**config.mk**
```make
export PLATFORM = asap7
export DESIGN_NAME = jtcps1_dwnld_bridge
export DESIGN_NICKNAME = d
export VERILOG_FILES = /design/src/rtl/jtcps1_dwnld_bridge.sv
export SDC_FILE = /design/constraint.sdc
export NUM_CORES = 1
export LEC_CHECK = 0
export ABC_CLOCK_PERIOD_IN_PS = 840
export BUFFER_PORTS_ARGS = -buffer_cell BUFx4_ASAP7_75t_R
export CAP_MARGIN = 10
export CORE_ASPECT_RATIO = 1.1
export CORE_UTILIZATION = 56
export CORNER = TC
export DETAILED_ROUTE_END_ITERATION = 6
export MAX_ROUTING_LAYER = M5
export PLACE_DENSITY = 0.78
export SLEW_MARGIN = 0
export SYNTH_ARGS = -nofsm -noshare
export SYNTH_HDL_FRONTEND = slang
export SYNTH_SLANG_ARGS = --single-unit
```
**constraint.sdc**
```tcl
# times in ps, capacitances in fF
create_clock -name clk -period 840 [get_ports clk]
set_input_delay 252 -clock clk [delete_from_list [all_inputs] [get_ports clk]]
set_output_delay 252 -clock clk [all_outputs]
set_load 0.5 [all_outputs]
```
**src/rtl/jtcps1_dwnld_bridge.sv**
```systemverilog
// jtcps1_dwnld_bridge
// -------------------
// Bridge between the ioctl ROM download stream and the SDRAM programming
// port during game load.
//   * The leading REGSIZE bytes are CPS-B configuration bytes. Each one is
//     sent out as a single-cycle cfg_we strobe and never reaches SDRAM.
//   * All later bytes are rebased by removing REGSIZE. Bytes in the GFX
//     region have address bits [2:1] swapped. The bytes are then queued in
//     a 2**FIFO_AW entry FIFO and issued as byte-masked SDRAM writes under
//     a prog_we / sdram_ack handshake.
//
// Optional build macro: JTCPS1_DWNLD_CHECKSUM_EN
//   Defined   : checksum is a 16-bit wrapping sum of the acknowledged data bytes.
//   Undefined : checksum is tied to zero.
//
// Ports
//   clk, rstn                 clock, asynchronous active-low reset
//   downloading               download in progress (ioctl_wr is ignored when low)
//   ioctl_addr/data/wr        download byte stream
//   prog_addr/data/mask/we    SDRAM write request (word address, byte, active-low lanes)
//   sdram_ack                 controller accepted the request
//   cfg_we/addr/data          CPS-B configuration byte strobe
//   busy                      FIFO not empty or a request outstanding
//   overflow                  sticky: a byte was dropped because the FIFO was full
//   checksum                  sum of written data bytes (see macro above)

module jtcps1_dwnld_bridge #(
    parameter int          REGSIZE   = 21,
    parameter logic [21:0] GFX_START = 22'h0A_8000,
    parameter logic [21:0] GFX_END   = 22'h3A_8000,
    parameter int          FIFO_AW   = 2
) (
    input  logic        clk,
    input  logic        rstn,
    input  logic        downloading,
    input  logic [22:0] ioctl_addr,
    input  logic [7:0]  ioctl_data,
    input  logic        ioctl_wr,
    output logic [21:0] prog_addr,
    output logic [7:0]  prog_data,
    output logic [1:0]  prog_mask,
    output logic        prog_we,
    input  logic        sdram_ack,
    output logic        cfg_we,
    output logic [4:0]  cfg_addr,
    output logic [7:0]  cfg_data,
    output logic        busy,
    output logic        overflow,
    output logic [15:0] checksum
);

    localparam int DEPTH = 1 << FIFO_AW;

    typedef enum logic {IDLE, REQ} state_t;

    state_t              state, state_nxt;
    logic [22:0]         b, r, b_sw;
    logic                in_gfx, accept, is_cfg, push, pop, full, drop;
    logic                dl_q, dl_rise;
    logic [FIFO_AW-1:0]  wr_ptr, rd_ptr;
    logic [FIFO_AW:0]    count;
    logic [30:0]         fifo_mem [DEPTH];   // {word address, byte select, data}
    logic                prog_lsb;

    // Address translation: remove the config header, then swap bits [2:1]
    // of the offset inside the GFX region.
    // NOTE: every signal written in always_comb is assigned first so no latch can be inferred.
    always_comb begin
        b      = ioctl_addr - 23'(REGSIZE);
        in_gfx = (b >= {1'b0, GFX_START}) && (b < {1'b0, GFX_END});
        r      = b - {1'b0, GFX_START};
        b_sw   = in_gfx ? {1'b0, GFX_START} + {r[22:3], r[1], r[2], r[0]} : b;
    end

    assign accept  = downloading & ioctl_wr;
    assign is_cfg  = ioctl_addr < 23'(REGSIZE);
    assign dl_rise = downloading & ~dl_q;
    assign full    = count == (FIFO_AW + 1)'(DEPTH);
    assign pop     = (state == IDLE) && (count != '0);
    // A push on a full FIFO only fits when a pop frees a slot on the same edge.
    assign push    = accept & ~is_cfg & (~full | pop);
    assign drop    = accept & ~is_cfg & full & ~pop;
    assign busy    = (count != '0) | prog_we;

    // NOTE: sequential state uses non-blocking assignments so every register samples pre-edge values.
    always_ff @(posedge clk or negedge rstn) begin
        if (!rstn) begin
            dl_q     <= 1'b0;
            cfg_we   <= 1'b0;
            cfg_addr <= '0;
            cfg_data <= '0;
            overflow <= 1'b0;
            wr_ptr   <= '0;
            rd_ptr   <= '0;
            count    <= '0;
            prog_addr <= '0;
            prog_data <= '0;
            prog_lsb  <= 1'b0;
        end else begin
            dl_q     <= downloading;
            cfg_we   <= accept & is_cfg;
            if (accept & is_cfg) begin
                cfg_addr <= ioctl_addr[4:0];
                cfg_data <= ioctl_data;
            end
            overflow <= (overflow & ~dl_rise) | drop;
            if (push) wr_ptr <= wr_ptr + FIFO_AW'(1);
            if (pop) begin
                rd_ptr <= rd_ptr + FIFO_AW'(1);
                {prog_addr, prog_lsb, prog_data} <= fifo_mem[rd_ptr];
            end
            case ({push, pop})
                2'b10:   count <= count + (FIFO_AW + 1)'(1);
                2'b01:   count <= count - (FIFO_AW + 1)'(1);
                default: count <= count;
            endcase
        end
    end

    // NOTE: the FIFO storage has no reset; the pointers and count alone define its contents.
    always_ff @(posedge clk) begin
        if (push) fifo_mem[wr_ptr] <= {b_sw, ioctl_data};
    end

    always_ff @(posedge clk or negedge rstn) begin
        if (!rstn) state <= IDLE;
        else       state <= state_nxt;
    end

    // Request FSM. prog_we and prog_mask are decoded from the state, so an
    // asynchronous reset drops the request immediately.
    always_comb begin
        state_nxt = state;
        prog_we   = 1'b0;
        prog_mask = 2'b11;
        case (state)
            IDLE: if (count != '0) state_nxt = REQ;
            REQ: begin
                prog_we   = 1'b1;
                prog_mask = prog_lsb ? 2'b01 : 2'b10;
                if (sdram_ack) state_nxt = IDLE;
            end
            default: state_nxt = IDLE;
        endcase
    end

`ifdef JTCPS1_DWNLD_CHECKSUM_EN
    always_ff @(posedge clk or negedge rstn) begin
        if (!rstn)                             checksum <= '0;
        else if (dl_rise)                      checksum <= '0;
        else if ((state == REQ) && sdram_ack)  checksum <= checksum + {8'd0, prog_data};
    end
`else
    assign checksum = 16'd0;
`endif

endmodule

```
==> results of run 1 <==
critical path: cells and delay by family:
family                 cells  cell delay (ps)
buffers and inverters      1               26
AND/OR/NAND/NOR            3              243
AO/OA/AOI/OAI              3              164
cell type report:
class | instances | area [um2] | share of cell area [%]
clock inverters | 11 | 1.52 | 1.08
multi-input cells | 568 | 56.8 | 40.4
repair buffers | 92 | 9.39 | 6.68
inverters | 117 | 5.12 | 3.64
well taps | 114 | 3.32 | 2.37
clock buffers | 21 | 4.26 | 3.03
tie cells | 71 | 3.11 | 2.21
flip-flops and latches | 179 | 57.0 | 40.6
how the worst max path moves through the flow:
| stage | start | endpoint | cells past startpoint | slack, ps |
|---|---|---|---|---|
| 2_1_floorplan | ioctl_addr[0] | fifo_mem[1][28]$_DFFE_PP_ | 13 | 239 |
| 3_3_place_gp | ioctl_addr[4] | fifo_mem[2][30]$_DFFE_PP_ | 8 | 123 |
| 3_5_place_dp | ioctl_addr[4] | fifo_mem[2][30]$_DFFE_PP_ | 8 | 118 |
| 4_1_cts | ioctl_addr[4] | fifo_mem[2][30]$_DFFE_PP_ | 8 | 205 |
| 5_1_grt | ioctl_addr[4] | fifo_mem[0][29]$_DFFE_PP_ | 7 | 191 |
| 6_report | ioctl_addr[4] | fifo_mem[0][28]$_DFFE_PP_ | 7 | 193 |
through the flow:
step / power, mW / setup slack (ps) / util, %
after floorplan: 0.971 / 239 / -
after global placement: 1.04 / 123 / 61.4
after detailed placement: 1.04 / 118 / 61.4
after CTS: 1.25 / 205 / 64.1
after global routing: 1.29 / 191 / 64.1
final: 1.25 / 193 / 64.1
cell usage in the layout (no fill, tap or decap), drive strengths merged:
cell	count
DFFASRHQN	55
OA211	31
AO21	74
OAI21	12
XNOR2	18
OR3	12
INV	126
DFFHQN	124
AND3	23
OR5	2
NOR3	3
AND2	39
AO211	3
OR2	30
NAND2	111
TIEHI	55
OA31	3
AO221	17
AND4	3
OA21	116
CKINVDC	2
AOI21	17
TIELO	16
BUF	113
NOR2	46
OR4	8
power breakdown:
| group | switching (mW) | leakage (nW) | total, mW | internal [mW] |
|---|---|---|---|---|
| Combinational | 0.223 | 66.9 | 0.511 | 0.288 |
| Clock | 0.101 | 7.70 | 0.214 | 0.113 |
| Sequential | 0.0723 | 38.5 | 0.524 | 0.451 |
| Total | 0.397 | 113 | 1.25 | 0.852 |
metal layers:
metal	up-vias	track usage, %	wire, um
M7	-	-	0
M6	0	-	0
M5	0	2.48	57
M4	73	2.12	181
M3	382	19.4	1130
M2	4429	23.2	913
M1	3189	-	-
registers in the layout, indices dropped and copies added (netlist names):
signal     cells
cfg_addr       5
cfg_data       8
cfg_we         1
count          3
dl_q           1
fifo_mem     124
overflow       1
prog_addr     22
prog_data      8
prog_lsb       1
rd_ptr         2
state          1
wr_ptr         2
cells by family after synthesis:
| family | after synthesis |
|---|---|
| other | 2 |
| buffers and inverters | 196 |
| AO/OA/AOI/OAI | 273 |
| XOR/XNOR | 18 |
| flip-flops | 179 |
| AND/OR/NAND/NOR | 277 |
cells in the mapped netlist, types with 3 or more instances:
cell and instances:
OAI21x1 12, AND4x1 3, AOI21x1 17, AO21x2 5, OR3x1 12, BUFx6f 9
OA31x2 3, INVx1 117, NAND2x1 111, OR4x1 7, XNOR2x2 18, BUFx3 12
BUFx2 56, AO221x1 17, DFFHQNx1 124, OA21x2 116, NOR3x1 3, NOR2x1 46
DFFASRHQNx1 55, OR2x2 30, AND3x1 21, AO21x1 69, AO211x2 3, AND2x2 39
OA211x2 31
==> impl_results.rst, run 1 <==
.. list-table::
   :header-rows: 1

   * - Metric
     - Value
   * - Die Wd
     - about 16 um
   * - Largest net degree at the start of global routing
     - 98
   * - Worst skew pair latency
     - about 86 ps
   * - Clock tree from TritonCTS
     - done
   * - Path type of the worst min-delay path
     - reg -> reg
   * - WL/cell
     - 1.95 um
   * - Slowest-stage cell, CP
     - OR4x2
   * - Worst R2R Setup Slack
     - between 400 and 500 ps
   * - Fraction of the mapped netlist area in adder cells
     - 0%
   * - Beginning of the worst register-to-register path
     - count[0]$_DFFE_PN0P_
   * - Number of synthesis warnings
     - 1
   * - Final Max Tran Viols
     - 0
   * - Share of synthesized cell area in and, or, nand and nor gates
     - 19.6%
   * - Clk Tree Root Cell
     - BUFx4
   * - Cell count after placement
     - 1141
   * - Clock tree skew after final layout
     - 5.98 ps
   * - Number of flip-flops and latches in the synthesized netlist
     - 179
   * - DRC violations left
     - 0
   * - IO Count
     - 101
   * - Floorplan die area
     - about 290 um2
   * - Final hold slack
     - ~56 ps
   * - Leading register cell type out of synthesis
     - DFFHQNx1
   * - Routed vias/inst
     - about 7
   * - Hold path startpoint
     - fifo_mem[1][8]$_DFFE_PP_
   * - Actual slew at the worst max-slew pin
     - 242 ps
   * - Setup TNS
     - 0 ps
   * - Capture endpoint of the worst hold path
     - fifo_mem[1][8]$_DFFE_PP_
   * - Count of hold buffers inserted by post-cts repair
     - 0
   * - Outcome
     - finished, final reports clean
   * - Share of final-layout standard cells stronger than drive strength 1
     - 35.1%
   * - Minimum clock period
     - roughly 650 ps
   * - Final worst-path cycle share
     - between 70% and 80%
   * - First-iteration detailed-routing DRC count
     - 163
   * - Number of vias in the routed layout
     - roughly 8k
   * - Post-synthesis async set-or-reset flop share
     - a little under a third
   * - Critical path start-end classification
     - in -> reg
   * - Worst rel slew slack
     - 24.3%
   * - Post-Layout Cell Count
     - 1173
   * - Final hold violation count
     - 0
   * - IO buf count
     - 84
   * - Vias in the first global route
     - ~7.2k
   * - Critical path data required time
     - 905 ps
   * - Global placer's final weighted congestion
     - 0.592
   * - Antenna diode count
     - 0
   * - First-pass GRT wire length
     - 3620 um
   * - Inserted Clock Buffers
     - 17
   * - Maximum fanout along the worst path
     - 41
   * - Setup violations, final
     - 0
   * - Post-CTS setup buffer count
     - 0
   * - Tot GR Track Use
     - 12.6%
   * - Post-synthesis share of cell area spent on xor and xnor gates
     - 2.29%
   * - Fraction of synthesized cell area taken by the top area cell type
     - 28.7%
   * - Layout overhead on the synthesized area
     - 11.7%
   * - Quantity of gates resized following cts
     - 0
   * - Critical Path Source Type
     - input port
   * - Stage delay of the slowest cell on the critical path
     - 102 ps
   * - Combinational family with the most area after synthesis
     - compound AO/OA/AOI/OAI gates
   * - Number of sinks handled by clock tree synthesis
     - 179
   * - Pwr Density
     - 8890 nW/um2
   * - Distinct cell type count after synthesis
     - 32
   * - Unrepaired setup endpoints after global routing
     - no
   * - Height of the chip
     - 17.7 um
   * - Complex-gate fraction of the synthesized area
     - between 20% and 30%
   * - Deepest level of the CTS H-tree
     - 4
   * - Placed wire-length estimate
     - 1560 um
   * - Post-layout instance area
     - between 100 and 150 um2
   * - Bufs on Longest Clock Path
     - 2
   * - Dominant cell type by area after synthesis
     - DFFHQNx1
   * - Number of cell instances on the worst register-to-register path
     - 6
   * - Core ar.
     - about 220 um2
   * - DP Area
     - 135 um2
   * - Remaining number of nets flagged by the antenna check after routing
     - 0
   * - Initial core utilization
     - 57.4%
   * - Crit end category
     - register
   * - TritonRoute pass-1 iters
     - 3
   * - Endpoint of the worst register-to-register path
     - fifo_mem[1][3]$_DFFE_PP_
   * - Fmax
     - 1550 MHz
   * - Routed wire length
     - 2280 um
   * - Maximum VDD drop
     - 3.73 mV
   * - Number of core rows
     - 57
   * - Clock transition at the registers of the reported paths
     - 18 ps
   * - Per-instance average area after synthesis
     - between 0.1 and 0.15 um2
   * - Global-route congestion overflow total
     - 0
   * - Sequential cell area fraction in the yosys report
     - 45.3%
   * - Series of cell instances along the critical path
     - BUFx4 -> OA211x2 -> OR5x1 -> OR4x1 -> OAI21x1 -> OR4x2 -> OA21x2
   * - # Max-Cap Violations
     - 0
   * - Number of cells on the worst hold path
     - 1
   * - Synthesized netlist cell count
     - 945
   * - Filler cell count in the final layout
     - 1138
   * - Largest cells by area after synthesis
     - DFFHQNx1 (29%), DFFASRHQNx1 (17%), OA21x2 (9.4%)
   * - Fin nets
     - 1082
   * - Combined area of all synthesized cells
     - 126 um2
   * - Endpoint arrival time on the critical path
     - 712 ps
   * - Leakage dissipation
     - 113 nW
Power figures use the tool's default switching activity.
==> run 2: changes to the inputs <==
Settings changed: ABC_AREA from default to 1, ABC_CLOCK_PERIOD_IN_PS 840 to 620.
Clock period 840 ps to 620 ps, I/O delays scaled along.
==> run 2 against run 1 <==
Register-to-register slack got worse by 210 ps. Clock skew decreased by 0.063 ps. Combinational power increased by 41%. First-iteration DRC count increased by 55%. Power increased by 38%. Global-route usage increased by 0.42 points. Final cell count increased by 3.6%. Largest power group unchanged. Routed wire length increased by 3.2%. Sequential cell count unchanged.
==> impl_results.rst, run 2 <==
.. list-table::
   :header-rows: 1

   * - Metric
     - Value
   * - Outcome
     - finished, final reports clean
   * - Combined area of all synthesized cells
     - 130 um2 (+3.2%)
   * - Distinct cell type count after synthesis
     - 33 (+3.1%)
   * - Number of flip-flops in the largest register
     - 124 (unchanged)
   * - Height of the chip
     - 18.0 um (+1.4%)
   * - Post-synthesis async set-or-reset flop share
     - 30.7% (unchanged)
   * - Worst R2R Setup Slack
     - 231 ps (-209 ps)
   * - Cell family contributing the most delay on the critical path
     - simple AND/OR/NAND/NOR gates
   * - Fin nets
     - 1122 (+3.7%)
   * - Quantity of gates resized following cts
     - 0 (unchanged)
   * - Minimum clock period
     - 499 ps
   * - Final hold violation count
     - 0 (unchanged)
   * - Total routed wire length on the M2 layer
     - 902 um (-1.2%)
   * - Post-CTS setup buffer count
     - 0 (unchanged)
   * - Leading cell types in the layout, fill and taps excluded
     - AO21x1 (151), DFFHQNx1 (124), INVx1 (111)
   * - Number of buffers and inverters on the critical path
     - 2 (+1)
   * - Global placer's final weighted congestion
     - 0.601 (+1.5%)
   * - Placed wire-length estimate
     - 1650 um (+5.9%)
   * - Comb power frac
     - 41.7% (+0.8 points)
   * - Antenna diode count
     - 0 (unchanged)
   * - Pwr Density
     - 11800 nW/um2 (+33%)
   * - First-pass GRT wire length
     - 3800 um (+5.1%)
   * - DRC violations left
     - 0 (unchanged)
   * - Initial core utilization
     - 57.3% (-0.068 points)
   * - Maximum fanout along the worst path
     - 30 (-27%)
   * - Complex-gate fraction of the synthesized area
     - 25.5% (+2.3 points)
   * - Per-instance average area after synthesis
     - 0.134 um2 (+0.72%)
   * - Worst rel slew slack
     - 34.1% (+9.8 points)
   * - Number of sinks handled by clock tree synthesis
     - 179 (unchanged)
   * - Critical Path Source Type
     - input port
   * - Leakage dissipation
     - 111 nW (-1.9%)
   * - Post-synthesis share of cell area spent on xor and xnor gates
     - 2.59% (+0.30 points)
   * - Endpoint arrival time on the critical path
     - 562 ps (-149 ps)
   * - Path type of the worst min-delay path
     - reg -> reg
   * - Remaining number of nets flagged by the antenna check after routing
     - 0 (unchanged)
   * - Series of cell instances along the critical path
     - BUFx4 -> OAI21x1 -> AOI21x1 -> NOR2x2 -> NAND2x2 -> NOR3x2 -> NAND3x2 -> NAND2x1 -> NOR2x1 -> AND3x1 -> BUFx10 -> NAND2x1 -> OAI21x1
   * - IO buf count
     - 84 (unchanged)
   * - Internal Power
     - 1.12 mW (+31%)
   * - Setup TNS
     - 0 ps (unchanged)
   * - WL/cell
     - 1.94 um (-0.33%)
   * - Leading cell type in the layout, fill and taps excluded
     - AO21x1
   * - Critical path start-end classification
     - in -> reg
   * - Die Wd
     - 16.5 um (+1.4%)
   * - Largest registers
     - fifo_mem (124), prog_addr (22)
   * - Sequential cell area fraction in the yosys report
     - 43.9% (-1.4 points)
   * - Register ranked first by flip-flop count
     - fifo_mem
   * - Leading register cell type out of synthesis
     - DFFHQNx1
   * - Actual slew at the worst max-slew pin
     - 211 ps (-31.3 ps)
   * - Critical path data required time
     - 684 ps (-221 ps)
   * - Slowest-stage cell, CP
     - AND3x1
   * - Post-layout instance area
     - 146 um2 (+3.9%)
   * - Synthesized netlist cell count
     - 968 (+2.4%)
   * - Share of synthesized cell area in and, or, nand and nor gates
     - 19.4% (-0.28 points)
   * - DP Area
     - 140 um2 (+4.2%)
   * - Fraction of the mapped netlist area in adder cells
     - 0% (unchanged)
   * - Most numerous cell types in the synthesized netlist
     - AO21x1 (151), DFFHQNx1 (124), INVx1 (112)
   * - Routed M4 length
     - 221 um (+22%)
   * - Largest cells by area after synthesis
     - DFFHQNx1 (28%), DFFASRHQNx1 (16%), AO21x1 (10%)
   * - First-iteration detailed-routing DRC count
     - 253 (+55%)
   * - TritonRoute pass-1 iters
     - 4 (+1)
   * - Number of vias in the routed layout
     - 8338 (+3.3%)
   * - Number of flip-flops and latches in the synthesized netlist
     - 179 (unchanged)
   * - Switching power summed over all nets
     - 0.613 mW (+54%)
   * - Fmax
     - 2010 MHz
   * - Count of hold buffers inserted by post-cts repair
     - 0 (unchanged)
   * - Vias in the first global route
     - 7793 (+8.2%)
   * - Combinational family with the most area after synthesis
     - compound AO/OA/AOI/OAI gates
   * - Crit end category
     - register
   * - Clock network fraction of design power
     - 15.8% (-1.3 points)
   * - Worst skew pair latency
     - 86 ps (about the same)
   * - Setup violations, final
     - 0 (unchanged)
   * - # Max-Cap Violations
     - 0 (unchanged)
   * - Clk Tree Root Cell
     - BUFx4
   * - Floorplan die area
     - 297 um2 (+2.8%)
   * - Largest net degree at the start of global routing
     - 64 (-35%)
   * - Routed wire length
     - 2360 um (+3.2%)
   * - Most frequent cell after synthesis
     - AO21x1
   * - Core ar.
     - 227 um2 (+3.3%)
   * - Inserted Clock Buffers
     - 17 (unchanged)
   * - Routed vias/inst
     - 6.86 (-0.29%)
   * - Deepest level of the CTS H-tree
     - 4 (unchanged)
   * - Clock tree skew after final layout
     - 5.91 ps (-0.0626 ps)
   * - Share of final-layout standard cells stronger than drive strength 1
     - 19.1% (-16 points)
   * - Clock transition at the registers of the reported paths
     - 19 ps (about the same)
   * - Stage delay of the slowest cell on the critical path
     - 54 ps (-48 ps)
   * - Overall power consumption
     - 1.73 mW (+38%)
   * - Dominant cell type by area after synthesis
     - DFFHQNx1
   * - Fraction of synthesized cell area taken by the top area cell type
     - 27.8% (-0.88 points)
   * - Maximum VDD drop
     - 3.73 mV (+0.17%)
   * - Sequential fraction of design power
     - 42.5% (+0.6 points)
   * - Switching share of power
     - 35.5% (+3.7 points)
   * - Number of synthesis warnings
     - 1 (unchanged)
   * - Final worst-path cycle share
     - 80.4%
   * - Unrepaired setup endpoints after global routing
     - no
   * - Number of core rows
     - 58 (+1.8%)
   * - Global-route congestion overflow total
     - 0 (unchanged)
   * - Bufs on Longest Clock Path
     - 2 (unchanged)
   * - M3 Routed Length
     - 1180 um (+4.2%)
   * - Final Max Tran Viols
     - 0 (unchanged)
   * - Layout overhead on the synthesized area
     - 12.4%
   * - IO Count
     - 101 (unchanged)
   * - Clock tree from TritonCTS
     - done
   * - Tot GR Track Use
     - 13.0% (+0.42 points)
## run 2: cell types whose count changed after synthesis, sizes merged, moves of 31 or more
| cell | before | now |
|---|---|---|
| AO21 | 74 | 151 |
| OA21 | 116 | 7 |
| NAND2 | 111 | 79 |
| OA211 | 31 | 0 |
| OAI21 | 12 | 101 |
| NOR2 | 46 | 107 |
## run 2: cell type report
cell class / instances / area (um2)
clock buffers: 20 / 3.82
clock inverters: 12 / 1.79
fillers: 1189 / 80.6
inverters: 114 / 5.04
multi-input cells: 603 / 61.6
flip-flops and latches: 179 / 57.0
well taps: 116 / 3.38
tie cells: 71 / 3.11
repair buffers: 100 / 10.3
## run 2: kinds of logic after synthesis
family / count (synthesis)
and+or+nand+nor: 264
DFF: 179
buffers and inverters: 184
xor gates and xnor gates: 21
AOI/OAI and AO/OA: 318
other: 2
## run 2: metal layers
metal / share of wire, % / track usage, % / vias up
M2: 38 / 23.7 / 4544
M5: 2.3 / 2.32 / 0
M6: 0 / - / 0
M3: 50 / 20.2 / 435
M7: 0 / - / -
M1: - / - / 3293
M4: 9.4 / 2.59 / 66
## run 2: through the flow
step / setup slack [ps] / util (%) / cells / hold slack, ps
global route: 111 / 64.4 / 1215 / 52.2
global placement: 46.5 / 61.9 / 1183 / 50.2
floorplan: 130 / - / 1037 / 49.3
detailed placement: 37.2 / 61.9 / 1183 / 50.8
finish: 121 / 64.4 / 1215 / 50.6
CTS: 126 / 64.4 / 1215 / 50.7
## run 2: final timing paths
kind / startpoint / endpoint / cells past startpoint
worst max register to register: rd_ptr[0]$_DFFE_PN0P_ / prog_addr[4]$_DFFE_PN0P_ / 3
worst max-delay path: ioctl_addr[2] / fifo_mem[2][26]$_DFFE_PP_ / 13
min in group asynchronous: rstn / dl_q$_DFF_PN0_ / 1
max in group asynchronous: rstn / prog_addr[16]$_DFFE_PN0P_ / 1
worst min register to register: fifo_mem[0][17]$_DFFE_PP_ / fifo_mem[0][17]$_DFFE_PP_ / 1
worst min-delay path: fifo_mem[0][17]$_DFFE_PP_ / fifo_mem[0][17]$_DFFE_PP_ / 1
## run 2: power by group through the flow
stage	combinational, mW	clock [mW]	sequential [mW]
after detailed placement	0.723	0	0.746
after floorplan	0.619	0	0.729
final	0.721	0.274	0.734
after global placement	0.715	0	0.745
after global routing	0.761	0.285	0.744
after CTS	0.725	0.276	0.735
==> run 3: changes to the inputs <==
Settings changed: ABC_CLOCK_PERIOD_IN_PS 620 to 480.
Clock period 620 ps to 480 ps, I/O delays scaled along.
==> run 3 against run 2 <==
Worst hold slack about the same. Critical path depth grew 1. Routed wire length stayed put. Global-route usage rose by 0.052 points. Non-clock buffer count increased by 24. Sequential cell count did not move. Design area grew 1.8%. Register-to-register slack lost 97 ps. Combinational power increased by 32%. Critical path type unchanged. Power increased by 32%. Largest power group is now combinational cells. Clock-buffer cell count increased by 5. Highest routed layer unchanged. Sequential share of layout area shrank 0.69 points.
==> impl_results.rst, run 3 (same netlist as run 2, synthesis figures left out) <==
.. list-table::
   :header-rows: 1

   * - Metric
     - Value
   * - Outcome
     - finished, final reports clean
   * - # Max-Cap Violations
     - 0 (unchanged)
   * - Routed M4 length
     - 154 um (-30%)
   * - DRC violations left
     - 0 (unchanged)
   * - Clock tree from TritonCTS
     - done
   * - Global-route congestion overflow total
     - 0 (unchanged)
   * - Layout overhead on the synthesized area
     - 14.5%
   * - Leading cell type in the layout, fill and taps excluded
     - AO21x1
   * - Inserted Clock Buffers
     - 17 (unchanged)
   * - Critical path data required time
     - 554 ps (-130 ps)
   * - Number of core rows
     - 58 (unchanged)
   * - Floorplan die area
     - 297 um2 (unchanged)
   * - Placed wire-length estimate
     - 1680 um (+2.2%)
   * - Setup TNS
     - 0 ps (unchanged)
   * - Worst skew pair latency
     - 86 ps (about the same)
   * - First-pass GRT wire length
     - 3820 um (+0.55%)
   * - Number of vias in the routed layout
     - 8384 (+0.55%)
   * - Quantity of gates resized following cts
     - 0 (unchanged)
   * - Global placer's final weighted congestion
     - 0.590 (-1.9%)
   * - Unrepaired setup endpoints after global routing
     - no
   * - Register ranked first by flip-flop count
     - fifo_mem
   * - Crit end category
     - register
   * - Maximum fanout along the worst path
     - 26 (-13%)
   * - Vias in the first global route
     - 7850 (+0.73%)
   * - Antenna diode count
     - 0 (unchanged)
   * - IO Count
     - 101 (unchanged)
   * - Worst setup margin
     - 82.9 ps (-38.3 ps)
   * - Clock tree skew after final layout
     - 6.90 ps (+0.986 ps)
   * - Height of the chip
     - 18.0 um (unchanged)
   * - Bufs on Longest Clock Path
     - 2 (unchanged)
   * - Maximum VDD drop
     - 4.67 mV (+25%)
   * - Number of flip-flops in the largest register
     - 124 (unchanged)
   * - Path type of the worst min-delay path
     - reg -> reg
   * - IO buf count
     - 84 (unchanged)
   * - Largest net degree at the start of global routing
     - 67 (+4.7%)
   * - Die Wd
     - 16.5 um (unchanged)
   * - WL/cell
     - 1.90 um (-1.9%)
   * - Core ar.
     - 227 um2 (unchanged)
   * - Tot GR Track Use
     - 13.1% (+0.052 points)
   * - Worst rel slew slack
     - 28.8% (-5.3 points)
   * - M3 Routed Length
     - 1220 um (+3.2%)
   * - Endpoint arrival time on the critical path
     - 471 ps (-91 ps)
   * - Multi-input gate area
     - 61.6 um2 (unchanged)
   * - Routed wire length
     - 2360 um (unchanged)
   * - First-iteration detailed-routing DRC count
     - 220 (-13%)
   * - Largest registers
     - fifo_mem (124), prog_addr (22)
   * - Post-CTS setup buffer count
     - 0 (unchanged)
   * - Initial core utilization
     - 57.3% (unchanged)
   * - Remaining number of nets flagged by the antenna check after routing
     - 0 (unchanged)
   * - Number of sinks handled by clock tree synthesis
     - 179 (unchanged)
   * - Count of hold buffers inserted by post-cts repair
     - 0 (unchanged)
   * - TritonRoute pass-1 iters
     - 4 (unchanged)
   * - Final Max Tran Viols
     - 0 (unchanged)
   * - Routed vias/inst
     - 6.77 (-1.4%)
   * - Minimum clock period
     - 397 ps
   * - Final worst-path cycle share
     - 82.7%
   * - Share of final-layout standard cells stronger than drive strength 1
     - 20.8% (+1.7 points)
   * - Critical path start-end classification
     - in -> reg
   * - Final hold violation count
     - 0 (unchanged)
   * - Leakage dissipation
     - 116 nW (+4.6%)
   * - Fmax
     - 2520 MHz
   * - Deepest level of the CTS H-tree
     - 4 (unchanged)
   * - Filler cell count in the final layout
     - 1210 (+1.8%)
   * - Critical Path Source Type
     - input port
   * - Clk Tree Root Cell
     - BUFx4
   * - Leading cell types in the layout, fill and taps excluded
     - AO21x1 (151), DFFHQNx1 (124), INVx1 (111)
   * - Clock transition at the registers of the reported paths
     - 18 ps (about the same)
   * - Actual slew at the worst max-slew pin
     - 228 ps (+16.9 ps)
   * - Pre-CTS WS
     - 1.29 ps (-35.9 ps)
   * - FF+latch area
     - 57.0 um2 (unchanged)
   * - Pwr Density
     - 15400 nW/um2 (+30%)
   * - Final hold slack
     - 50.6 ps (-0.0255 ps)
   * - Total routed wire length on the M2 layer
     - 931 um (+3.2%)
   * - Fin nets
     - 1146 (+2.1%)
   * - Setup violations, final
     - 0 (unchanged)
run 3: changes by cell type in the layout (fill, tap and decap cells not counted):
cell,before,now
BUFx4f,0,2
BUFx8,1,0
CKINVDCx5p33,2,1
BUFx6f,3,9
BUFx24,0,2
CKINVDCx6p67,1,0
BUFx3,12,31
INVx3,6,3
BUFx2,1,2
INVx4,0,1
INVx6,2,1
run 3: layout make-up:
cell class / count / area share, %
inverters: 114 / 3.39
repair buffers: 124 / 8.48
well taps: 116 / 2.28
multi-input cells: 603 / 41.4
clock buffers: 25 / 3.38
tie cells: 71 / 2.09
flip-flops and latches: 179 / 38.4
clock inverters: 7 / 0.589
run 3: where the power goes:
group | internal, mW | switching (mW) | total (mW) | leakage (nW)
sequential | 0.800 | 0.142 | 0.942 | 38.4
combinational | 0.472 | 0.479 | 0.952 | 69.3
clock | 0.224 | 0.170 | 0.394 | 8.29
total | 1.50 | 0.790 | 2.29 | 116
run 3: path summary, 6_finish.rpt:
| check | from | end | slack [ps] | cells after the start |
|---|---|---|---|---|
| setup / recovery | ioctl_addr[7] | fifo_mem[0][21]$_DFFE_PP_ | 83 | 14 |
| hold / removal | fifo_mem[0][23]$_DFFE_PP_ | fifo_mem[0][23]$_DFFE_PP_ | 51 | 1 |
| setup reg to reg | count[0]$_DFFE_PN0P_ | count[0]$_DFFE_PN0P_ | 134 | 8 |
| hold reg to reg | fifo_mem[0][23]$_DFFE_PP_ | fifo_mem[0][23]$_DFFE_PP_ | 51 | 1 |
| max in group asynchronous | rstn | prog_addr[20]$_DFFE_PN0P_ | 351 | 1 |
| min in group asynchronous | rstn | prog_data[0]$_DFFE_PN0P_ | 85 | 1 |
run 3: critical path, cell delays in order:
cell,delay [ps]
BUFx4,22
NOR2x1,14
AND2x2,27
NAND2x2,18
NOR2x2,18
NAND2x2,18
NOR3x2,21
NAND3x2,23
AND2x4,26
NAND2x2,17
NOR2x1,32
BUFx6f,42
NOR2x1,17
AO21x1,23
run 3: metrics by stage:
| stage | utilization [%] | cell area, um2 | power (mW) | instances |
|---|---|---|---|---|
| 5_1_grt | 65.6 | 149 | 2.37 | 1239 |
| 4_1_cts | 65.6 | 149 | 2.29 | 1239 |
| 3_5_place_dp | 63.0 | 143 | 1.91 | 1207 |
| 2_1_floorplan | - | 133 | 1.74 | 1037 |
| 3_3_place_gp | 63.0 | 143 | 1.90 | 1207 |
| 6_report | 65.6 | 149 | 2.29 | 1239 |
run 3: routing by layer:
metal | part of all wire, % | GRT usage [%]
M2 | 39 | 23.6
M3 | 52 | 20.6
M4 | 6.5 | 2.34
M5 | 2.3 | 2.41
M6 | 0 | -
M7 | 0 | -
